--- src/rtl/relu_arbiter_pkg.sv ---
// Shared accelerator definitions: default activation width, output-stage FSM
// encoding and the lane-index width helper.
package relu_arbiter_pkg;

  localparam int DEF_WIDTH = 8;

  typedef enum logic {
    ST_EMPTY = 1'b0,
    ST_FULL  = 1'b1
  } state_t;

  // Lane index width; never collapses to zero bits.
  function automatic int lane_w(input int n);
    return (n > 1) ? $clog2(n) : 1;
  endfunction

endpackage

--- src/rtl/relu_arbiter_relu.sv ---
// ReLU activation: clamps a signed 2*WIDTH accumulator to zero and keeps the
// upper WIDTH bits of positive values.
module relu_arbiter_relu
  import relu_arbiter_pkg::*;
#(
  parameter int WIDTH = DEF_WIDTH
) (
  input  logic [2*WIDTH-1:0] acc,
  output logic [WIDTH-1:0]   act
);

  assign act = ($signed(acc) <= 0) ? '0 : acc[2*WIDTH-1:WIDTH];

endmodule

--- src/rtl/relu_arbiter.sv ---
// Round-robin arbiter over N_LANES MAC lanes feeding a single registered
// ReLU output stage with frame marking and downstream backpressure.
module relu_arbiter
  import relu_arbiter_pkg::*;
#(
  parameter int WIDTH     = DEF_WIDTH,
  parameter int N_LANES   = 4,
  parameter int FRAME_LEN = 16
) (
  input  logic                          clk,
  input  logic                          rst,
  input  logic [N_LANES-1:0]            req_valid,
  input  logic [N_LANES*2*WIDTH-1:0]    req_data,
  output logic [N_LANES-1:0]            req_ready,
  output logic                          out_valid,
  output logic [WIDTH-1:0]              out_data,
  output logic [lane_w(N_LANES)-1:0]    out_lane,
  output logic                          out_last,
  input  logic                          out_ready
);

  localparam int LW = lane_w(N_LANES);
  localparam int DW = 2 * WIDTH;

  state_t              state, state_nxt;
  logic [LW-1:0]       ptr, ptr_nxt, grant_lane, offset;
  logic [LW:0]         lane_sum;
  logic [2*N_LANES-1:0] rotated;
  logic                found, grant, drain, can_accept, last_hit;
  logic [15:0]         frame_cnt;
  logic [DW-1:0]       sel_data;
  logic [WIDTH-1:0]    act;

  // Rotate so that lane ptr sits at bit 0; the first set bit is the winner.
  assign rotated = {req_valid, req_valid} >> ptr;

  // NOTE: every always_comb output gets a default first so no path infers a latch.
  always_comb begin
    found  = 1'b0;
    offset = '0;
    for (int k = 0; k < N_LANES; k++) begin
      if (!found && rotated[k]) begin
        found  = 1'b1;
        offset = LW'(k);
      end
    end
  end

  assign lane_sum   = {1'b0, ptr} + {1'b0, offset};
  assign grant_lane = (lane_sum >= (LW+1)'(N_LANES)) ? LW'(lane_sum - (LW+1)'(N_LANES))
                                                     : LW'(lane_sum);
  assign ptr_nxt    = (grant_lane == LW'(N_LANES - 1)) ? '0 : grant_lane + 1'b1;

  assign can_accept = (state == ST_EMPTY) || out_ready;
  assign grant      = found && can_accept && !rst;
  assign drain      = (state == ST_FULL) && out_ready;
  assign req_ready  = grant ? (N_LANES'(1) << grant_lane) : '0;
  assign out_valid  = (state == ST_FULL);
  assign last_hit   = (frame_cnt == 16'(FRAME_LEN - 1));

  always_comb begin
    sel_data = '0;
    for (int k = 0; k < N_LANES; k++) begin
      if (grant_lane == LW'(k)) sel_data = req_data[k*DW +: DW];
    end
  end

  relu_arbiter_relu #(.WIDTH(WIDTH)) u_relu (
    .acc (sel_data),
    .act (act)
  );

  always_comb begin
    state_nxt = state;
    case (state)
      ST_EMPTY: if (grant)          state_nxt = ST_FULL;
      ST_FULL:  if (drain && !grant) state_nxt = ST_EMPTY;
      default:                      state_nxt = ST_EMPTY;
    endcase
  end

  // NOTE: sequential state uses non-blocking assignments so all registers
  // update from the same pre-edge values.
  always_ff @(posedge clk) begin
    if (rst) begin
      state     <= ST_EMPTY;
      ptr       <= '0;
      frame_cnt <= '0;
      out_data  <= '0;
      out_lane  <= '0;
      out_last  <= 1'b0;
    end else begin
      state <= state_nxt;
      // Output fields only move on a grant, which keeps them stable under backpressure.
      if (grant) begin
        out_data  <= act;
        out_lane  <= grant_lane;
        out_last  <= last_hit;
        frame_cnt <= last_hit ? '0 : frame_cnt + 16'd1;
        ptr       <= ptr_nxt;
      end
    end
  end

endmodule

--- config.mk ---
export PLATFORM = ihp-sg13g2
export DESIGN_NAME = relu_arbiter
export DESIGN_NICKNAME = d
export VERILOG_FILES = /design/src/rtl/relu_arbiter_pkg.sv /design/src/rtl/relu_arbiter_relu.sv /design/src/rtl/relu_arbiter.sv
export SDC_FILE = /design/constraint.sdc
export NUM_CORES = 1
export LEC_CHECK = 0
export BUFFER_PORTS_ARGS = -buffer_cell sg13g2_buf_4
export CORE_ASPECT_RATIO = 0.6
export CORE_MARGIN = 20
export CORE_UTILIZATION = 35
export CTS_CLUSTER_DIAMETER = 200
export DETAILED_ROUTE_END_ITERATION = 8
export PLACE_DENSITY = 0.66
export SLEW_MARGIN = 30
export SYNTH_ARGS = -nofsm -noshare
export SYNTH_HDL_FRONTEND = slang
export SYNTH_SLANG_ARGS = --single-unit
--- constraint.sdc ---
create_clock -name clk -period 1.4 [get_ports clk]
set_input_delay 0.21 -clock clk [delete_from_list [all_inputs] [get_ports clk]]
set_output_delay 0.21 -clock clk [all_outputs]
set_load 0.01 [all_outputs]
* Word level (Yosys, flattened, before mapping)
Index checks and enable logic that the tools add are counted.
** Storage, ports and cells
- Bits of input ports :: 71
- Register bits after elaboration :: 30
- Output and inout bits :: 16
- Logic and storage cells :: 52
** Operators by class
- Order comparisons :: 2
- Muxes and demuxes :: 19
- Add/sub/neg operators :: 4
- Bitwise operators :: 1
- Equal/unequal tests :: 4
- Shifts and indexed selects :: 2
- Reductions and logical operators :: 14
** Operator list (number)
- 2-to-1 mux 16 bit :: 5
- adder 16 x 1 -> 16 bit, second input constant :: 1
- == test 16 x 4 -> 1 bit, second input constant :: 1
- less-or-equal comparator 16 x 1 -> 1 bit, second input constant :: 1
- 2-to-1 mux 2 bit :: 4
- 2-to-1 mux 8 bit :: 1
- >> shifter 8 x 2 -> 4 bit :: 1
- logical AND 1 bit :: 7
- 2-to-1 mux 1 bit :: 7
- zero test 1 bit :: 5
- == test 2 bit, second input constant :: 2
- 2-to-1 mux 4 bit :: 1
- << shifter 1 x 2 -> 4 bit, first input constant :: 1
- adder 2 x 2 -> 3 bit :: 1
- >= comparator 3 bit, second input constant :: 1
- adder 2 x 1 -> 2 bit, second input constant :: 1
- == test 2 x 1 -> 1 bit, second input constant :: 1
- zero test 2 bit :: 1
- case mux 1 bit (2 select lines) :: 1
- subtractor 2 x 1 -> 2 bit, second input constant :: 1
- logical OR 1 bit :: 1
- NOT 1 bit :: 1

* Logic depth before layout (Yosys ltp)
Gate-level depths: netlist (run 1).
- Word-level depth :: 21
- Gate-level depth with buffers :: 8
- Depth with buffers taken out :: 6

* Hierarchy
From an unflattened synthesis (run 1), not the netlist that was laid out.
** Second synthesis, totals
- Cell total of the unflattened synthesis :: 242
- Area total of the unflattened synthesis :: 3908.1 µm²
** Modules (own cells, without submodules)
- relu_arbiter :: times used 1, area an instance 3830.1 µm², seq. area each 1469.7 µm², cells each 233
- relu_arbiter_relu :: times used 1, area an instance 78.0 µm², seq. area each 0.0 µm², cells each 9

* Worst setup path before layout (run 1)
Ideal clock, no wire load.
- Path type :: register to register
- Start :: register frame_cnt[1]
- End :: register frame_cnt[15]
- Required time :: 1282 ps
- Data arrival time :: 1184 ps
- Setup time :: 118 ps
- Cell stages (with the launch flop) :: 7
- Path slack :: 98 ps
- Path buffers :: 0
- Period minus slack after synthesis :: 1302 ps
- Cells stage by stage :: dfrbpq_1 nand4_1 nor4_2 nand4_1 nor3_2 nand2_2 mux2_1
** On the way
- Cells in the longest elaborated chain, start to end :: 2
- Elaborated cells between the ends (all ways) :: 3
- Classes of those cells :: 1 x add/sub; 1 x eq/ne; 1 x mux
** Ends and longest elaborated chain
- start: declaration :: RTL line relu_arbiter.sv:30 : logic [15:0] frame_cnt;
- start signal: assignment :: RTL line relu_arbiter.sv:99 : frame_cnt <= last_hit ? '0 : frame_cnt + 16'd1;
- adder 16 x 1 -> 16 bit / == test 16 x 4 -> 1 bit (equally long branches) :: RTL line relu_arbiter.sv:99, relu_arbiter.sv:59
- 2-to-1 mux 16 bit * :: RTL line relu_arbiter.sv:99
Mark *: on every way between the ends. The rest lies on a longest branch, timed or not.
A chain may end at the register's enable or synchronous reset.

* Worst setup path after layout (run 1)
- Start :: register ptr[1]
- End :: output port req_ready[3]
** On the way
- Cells in the longest elaborated chain, start to end :: 16
- Elaborated cells between the ends (all ways) :: 22
- Classes of those cells :: 2 x add/sub; 1 x order compare; 2 x shift; 9 x mux; 8 x reduce/logical
** Ends and longest elaborated chain
- start: declaration :: RTL line relu_arbiter.sv:26 : logic [LW-1:0] ptr, ptr_nxt, grant_lane, offset;
- start signal: assignment :: RTL line relu_arbiter.sv:100 : ptr <= ptr_nxt;
- >> shifter 8 x 2 -> 4 bit :: RTL line relu_arbiter.sv:35 : assign rotated = {req_valid, req_valid} >> ptr;
- 2-to-1 mux 1 bit :: RTL line relu_arbiter.sv:42 : if (!found && rotated[k]) begin
- zero test 1 bit :: RTL line relu_arbiter.sv:42
- logical AND 1 bit :: RTL line relu_arbiter.sv:42
- 2-to-1 mux 1 bit :: RTL line relu_arbiter.sv:42
- zero test 1 bit :: RTL line relu_arbiter.sv:42
- logical AND 1 bit :: RTL line relu_arbiter.sv:42
- 2-to-1 mux 1 bit :: RTL line relu_arbiter.sv:42
- zero test 1 bit :: RTL line relu_arbiter.sv:42
- logical AND 1 bit :: RTL line relu_arbiter.sv:42
- 2-to-1 mux 2 bit :: RTL line relu_arbiter.sv:42
- adder 2 x 2 -> 3 bit :: RTL line relu_arbiter.sv:49 : assign lane_sum = {1'b0, ptr} + {1'b0, offset};
- >= comparator 3 bit / subtractor 2 x 1 -> 2 bit (equally long branches) :: RTL line relu_arbiter.sv:50 : assign grant_lane = (lane_sum >= (LW+1)'(N_LANES)) ? LW'(lane_sum - (LW+1)'(N_LANES))
- 2-to-1 mux 2 bit :: RTL line relu_arbiter.sv:50
- << shifter 1 x 2 -> 4 bit :: RTL line relu_arbiter.sv:57 : assign req_ready = grant ? (N_LANES'(1) << grant_lane) : '0;
- 2-to-1 mux 4 bit * :: RTL line relu_arbiter.sv:57
- end: declaration :: RTL line relu_arbiter.sv:14 : output logic [N_LANES-1:0] req_ready,
Marked as above.

==> results of run 1 <==
worst min-delay path by stage:
stage,cells after the start,slack (ns),endpoint
2_1_floorplan,2,0.29,out_data[1]
5_1_grt,2,0.14,frame_cnt[0]
4_1_cts,2,0.14,frame_cnt[0]
3_3_place_gp,2,0.28,out_data[5]
3_5_place_dp,2,0.28,out_data[2]
6_report,2,0.15,frame_cnt[0]
synth_stat cells (2+ instances only):
master    instances  area share
nor3_1            8       0.022
buf_1             8       0.018
nand2b_1          9       0.025
nand3_1           4       0.011
xnor2_1           8       0.035
a21oi_1           3      0.0083
and3_1            7       0.027
a221oi_1          5       0.022
inv_1            10       0.017
nor4_1            3      0.0099
o21ai_1          17       0.047
buf_2             3      0.0083
nand2_1          22       0.049
and2_1            7       0.019
nor2b_1          11       0.030
nor2_1           32       0.071
nor4_2            2       0.013
dfrbpq_1         29        0.43
mux2_1            2       0.011
a21o_1            4       0.015
nand4_1           3      0.0099
nand3b_1          2      0.0077
xor2_1            6       0.026
a22oi_1          10       0.033
nor3_2            2      0.0099
where the power goes:
group	total, uW	switching [uW]	internal [uW]
logic	358	162	196
clock network	445	204	241
registers	1190	17.7	1170
cell families (layout without fill, tap and decap cells):
family,count (synthesis),in the layout
compound gates,39,39
xor+xnor,14,14
buf+inv,22,105
flops,29,29
mux,2,2
other cells,2,30
simple gates,115,115
critical path, delay by kind of cell (launching register included):
| kind | cells | cell delay (ns) |
|---|---|---|
| AOI/OAI and AO/OA | 1 | 0.15 |
| DFF | 1 | 0.22 |
| buffers and inverters | 3 | 0.28 |
| and+or+nand+nor | 3 | 0.25 |
flip-flops by register name, summed over array words and instances (netlist names):
register	count
out_last	1
out_valid	1
ptr	2
frame_cnt	16
out_lane	2
out_data	7
per-stage QoR:
| step | worst slack, ns | hold WS [ns] | std cells |
|---|---|---|---|
| floorplan | 0.09791 | 0.2874 | 251 |
| global placement | 0.09062 | 0.2777 | 316 |
| detailed placement | 0.09377 | 0.2807 | 316 |
| CTS | 0.009736 | 0.1431 | 329 |
| global route | -0.01995 | 0.1384 | 334 |
| finish | 0.07880 | 0.1491 | 334 |
final cells by class:
cell class / instances / share of cell area
clock buffer: 9 / 0.02826
timing repair buffer: 83 / 0.2316
sequential: 29 / 0.3081
multi-input combinational: 170 / 0.3697
clock inverter: 3 / 0.003532
inverter: 10 / 0.01177
tie: 30 / 0.04710
metal layers:
layer | vias up | part of all wire | global-route usage
Metal1 | 971 | - | -
Metal2 | 791 | 0.45 | 0.1158
Metal3 | 13 | 0.54 | 0.1040
Metal4 | 0 | 0.0085 | 0
Metal5 | - | 0 | 0
repair_timing:
item,in CTS,in global routing
endpoints found under the setup margin,2,7
gates resized for setup,4,9
pin swaps,0,3
setup buffers,1,5
==> flow_summary.yaml, run 1 <==
outcome:
  status: "finished, final reports clean"
sta:
  slew_viol_final: 0
  final_hold_viol_count: 0
  period_share: 0.9437
  drv_fanout: 0
  clock.fmax_mhz: 756.9
  tightestPinTransition_ns: 0.1992
  layout_min_cycle_time_ns: 1.321
  setup_violations: 0
  relSlewSlack: 0.9206
  tns_ns: 0
  skew_ns: 0.004153
critical_path:
  crit_end: "req_ready[3]"
  reg2reg_slack_ns: 0.11
  cp_slowest_cell: "dfrbpq_2"
  startpoint_type: "flop"
  worstPathRequired_ns: 1.19
  worstRegToRegCells: 7
  path_class: "reg -> out"
  r2r-end: "frame_cnt[11]"
  max_stage_delay_ns: 0.22
  crit_path_end_kind: "output port"
  critPathMaxFanout: 8
  critPathLaunch: "ptr[1]"
  regToRegStartpoint: "frame_cnt[2]"
  path_cells: "buf_1 -> nand3b_1 -> nand3_1 -> a21o_1 -> buf_8 -> and2_1 -> buf_4"
  crit_arrival_ns: 1.11
final_layout:
  fin_util: 0.5158
  drive_gt1_frac: 0.2485
  nets: 404
  layout_common_cells: "buf_4, nor2_1, tiehi"
  syn2layout_area_growth_pct: 40.46
  antenna_cells: 0
  final_common_cell: "buf_4"
  n_fill_cell: 512
  design_area_um2: 4623
  multi_input_area_um2: 1709
  regArea_um2: 1424
clocking:
  clkTransAtPathRegs_ns: 0.04
  cts_tree: "built"
  clock_latency_ns: 0.22
  htree_num_levels: 3
  cts_buffer_depth: 2
  cts_hold_buf: 0
  cts_buffers: 9
  clkSinkCount: 29
  cts-root-buf: "buf_4"
synth:
  synth_area_um2: 3291
  synth_compound_area_frac: 0.1256
  synth_comb_area_leader: "simple AND/OR/NAND/NOR gates"
  synth_ff_type: "dfrbpq_1"
  synth_seq_area_share: 0.4317
  synth_mux_area_frac: 0.01103
  synth-seq-cells: 29
  synth_simple_gate_area_frac: 0.3159
  ys_warn_count: 1
  netlist_instances: 223
  synthDistinctLibCells: 31
  synth.avg_cell_area_um2: 14.76
  synth_xor_area_frac: 0.06175
floorplan:
  die_area_um2: 19020
  start_util: 0.3672
  taps: 0
  die_h_um: 115.1
  die_w_um: 165.2
  ioPinCount: 87
  core_area_um2: 8963
  std_cell_rows: 19
run:
  max_cap_viol_count: 0
drt:
  wl_metal4_um: 62
  dr.pass1.iters: 4
  drt-initial-drc-count: 32
  detail_route.vias_per_cell: 5.314
  dr_wl_metal3_um: 3942
  routed_wl_um: 7275
  drt-metal2-wl_um: 3270
  num_vias: 1775
  wl_per_cell_um: 21.78
  drc_errors: 0
  ant_nets: 0
min_path:
  min_path_type: "in -> reg"
  hp-start: "rst"
power_and_ir_drop:
  max-vdd-ir-drop_mv: 5.776
  leakage_uw: 0.3002
  power_density_nw_per_um2: 431.6
  finalPower_uw: 1995
place:
  hpwl_um: 5999
  numPortBuffers: 53
  gp_congestion: 0.4797
  placed_cell_area_um2: 4365
global_routing:
  grt_usage: 0.05470
  grt_overflow: 0
  antenna_found_initial: 0
  grt_pass1_vias: 1919
  grt_max_degree: 9
  grt_pass1_wl_um: 11540
Note: power is estimated with default switching activity, not from simulation.
==> inputs of run 2 (changes only) <==
--- a/config.mk
+++ b/config.mk
@@ -8,10 +8,10 @@
 export BUFFER_PORTS_ARGS = -buffer_cell sg13g2_buf_4
 export CORE_ASPECT_RATIO = 0.6
 export CORE_MARGIN = 20
-export CORE_UTILIZATION = 35
+export CORE_UTILIZATION = 30
 export CTS_CLUSTER_DIAMETER = 200
 export DETAILED_ROUTE_END_ITERATION = 8
-export PLACE_DENSITY = 0.66
+export PLACE_DENSITY = 0.59
 export SLEW_MARGIN = 30
 export SYNTH_ARGS = -nofsm -noshare
 export SYNTH_HDL_FRONTEND = slang
==> run 2 against run 1 <==
Die area grew 12%. Flip-flop and latch count unchanged. Worst setup slack worse by 0.027 ns. Cell area up 0.94%. Fmax shrank 2.0%. Sequential share of layout area shrank 0.29 points. Largest power group unchanged.
==> flow_summary.yaml, run 2 (synthesized netlist as in run 1, its figures left out) <==
run:
  max_cap_viol_count: 0
drt:
  routed_wl_um: 7983
  dr_wl_metal3_um: 4379
  drc_errors: 0
  drt-metal2-wl_um: 3448
  wl_per_cell_um: 23.55
  dr.pass1.iters: 4
  drt-initial-drc-count: 64
  detail_route.vias_per_cell: 5.354
  wl_metal4_um: 155
  top_layer: "Metal4"
  num_vias: 1815
  ant_nets: 0
outcome:
  status: "finished, final reports clean"
power_and_ir_drop:
  leakage_uw: 0.3673
  finalPower_uw: 2011
  max-vdd-ir-drop_mv: 7.076
  p_seq_frac: 0.592
  p_switching_uw: 396.6
  pwr-share-comb: 0.184
  power_density_nw_per_um2: 430.9
  internal_power_uw: 1614
  clkPwrFrac: 0.224
  switching_share: 0.1972
min_path:
  min_path_type: "in -> reg"
global_routing:
  antenna_found_initial: 0
  grt_pass1_wl_um: 12260
  grt_overflow: 0
  grt_pass1_vias: 1901
  grt_max_degree: 9
  grt_usage: 0.05268
floorplan:
  ioPinCount: 87
  die_w_um: 175.2
  start_util: 0.3228
  core_area_um2: 10200
  taps: 0
  die_h_um: 121.1
  die_area_um2: 21230
  std_cell_rows: 20
final_layout:
  antenna_cells: 0
  largest_reg_flops: 16
  multi_input_area_um2: 1707
  design_area_um2: 4667
  top_register: "frame_cnt"
  nets: 409
  reg_top3: "frame_cnt x16, out_data x7"
  n_fill_cell: 640
  final_common_cell: "buf_4"
  regArea_um2: 1424
  layout_common_cells: "buf_4, nor2_1, tiehi"
  syn2layout_area_growth_pct: 41.79
  drive_gt1_frac: 0.2448
  fin_util: 0.4577
critical_path:
  startpoint_type: "flop"
  cp_slowest_cell: "dfrbpq_2"
  max_stage_delay_ns: 0.22
  path_cells: "buf_1 -> nand3b_1 -> nand3_1 -> a21o_1 -> buf_8 -> and2_1 -> buf_4"
  path_delay_family: "buffers and inverters"
  worstPathRequired_ns: 1.19
  path_buf_inv: 3
  critPathMaxFanout: 8
  crit_arrival_ns: 1.14
  path_class: "reg -> out"
  crit_path_end_kind: "output port"
sta:
  skew_ns: 0.004112
  slew_viol_final: 0
  relSlewSlack: 0.9110
  tightestPinTransition_ns: 0.2233
  final_hold_viol_count: 0
  drv_fanout: 0
  fin_ws_ns: 0.05169
  whs_ns: 0.2183
  clock.fmax_mhz: 741.7
  period_share: 0.9631
  setup_violations: 0
  layout_min_cycle_time_ns: 1.348
clocking:
  cts-root-buf: "buf_4"
  htree_num_levels: 3
  cts_buffers: 9
  clkTransAtPathRegs_ns: 0.04
  cts_hold_buf: 0
  cts_buffer_depth: 2
  clock_latency_ns: 0.22
  clkSinkCount: 29
  cts_tree: "built"
place:
  placed_cell_area_um2: 4400
  hpwl_um: 6593
  place_ws_ns: 0.01877
  gp_congestion: 0.5577
  numPortBuffers: 53
==> run 2: layer usage <==
layer   track usage  up-vias
Metal1            -      983
Metal2       0.1104      794
Metal3       0.1010       38
Metal4            0        0
Metal5            0        -
==> run 2: power by group through the flow <==
| stage | combinational [uW] | clock (uW) | sequential, uW |
|---|---|---|---|
| floorplan | 163 | 0 | 1200 |
| global placement | 343 | 0 | 1200 |
| detailed placement | 345 | 0 | 1200 |
| CTS | 352 | 468 | 1190 |
| global route | 406 | 504 | 1190 |
| finish | 370 | 450 | 1190 |
==> run 2: per-stage QoR <==
step                std cells  setup TNS [ns]
floorplan                 251               0
global placement          320               0
detailed placement        320               0
CTS                       333               0
global route              339        -0.04275
finish                    339               0
==> run 2: final timing paths <==
check               startpoint      endpoint  slack (ns)  cells after the start
setup reg to reg        ptr[1]   out_data[5]        0.08                      8
setup / recovery        ptr[1]  req_ready[3]        0.05                      7
hold / removal    req_data[56]   out_data[0]        0.22                      3
hold reg to reg    out_data[6]   out_data[6]        0.29                      2
==> run 2: area by class of cell <==
type | instances | area share
clock buffers | 9 | 0.02799
inverters | 10 | 0.01205
tie cells | 30 | 0.04666
flip-flops and latches | 29 | 0.3052
multi-input cells | 170 | 0.3659
repair buffers | 88 | 0.2387
clock inverters | 3 | 0.003499
==> run 2: worst reg2reg max path, delay by kind of cell (launching register included) <==
family	cells	stage delay [ns]
AOI/OAI and AO/OA	4	0.63
buffers and inverters	2	0.22
DFF	1	0.21
and+or+nand+nor	2	0.13
==> run 2: repair_timing <==
item,CTS,global route
endpoints found under the setup margin,4,11
pin swaps,0,4
setup buffers,1,6
gates cloned,0,0
gates resized for setup,6,8
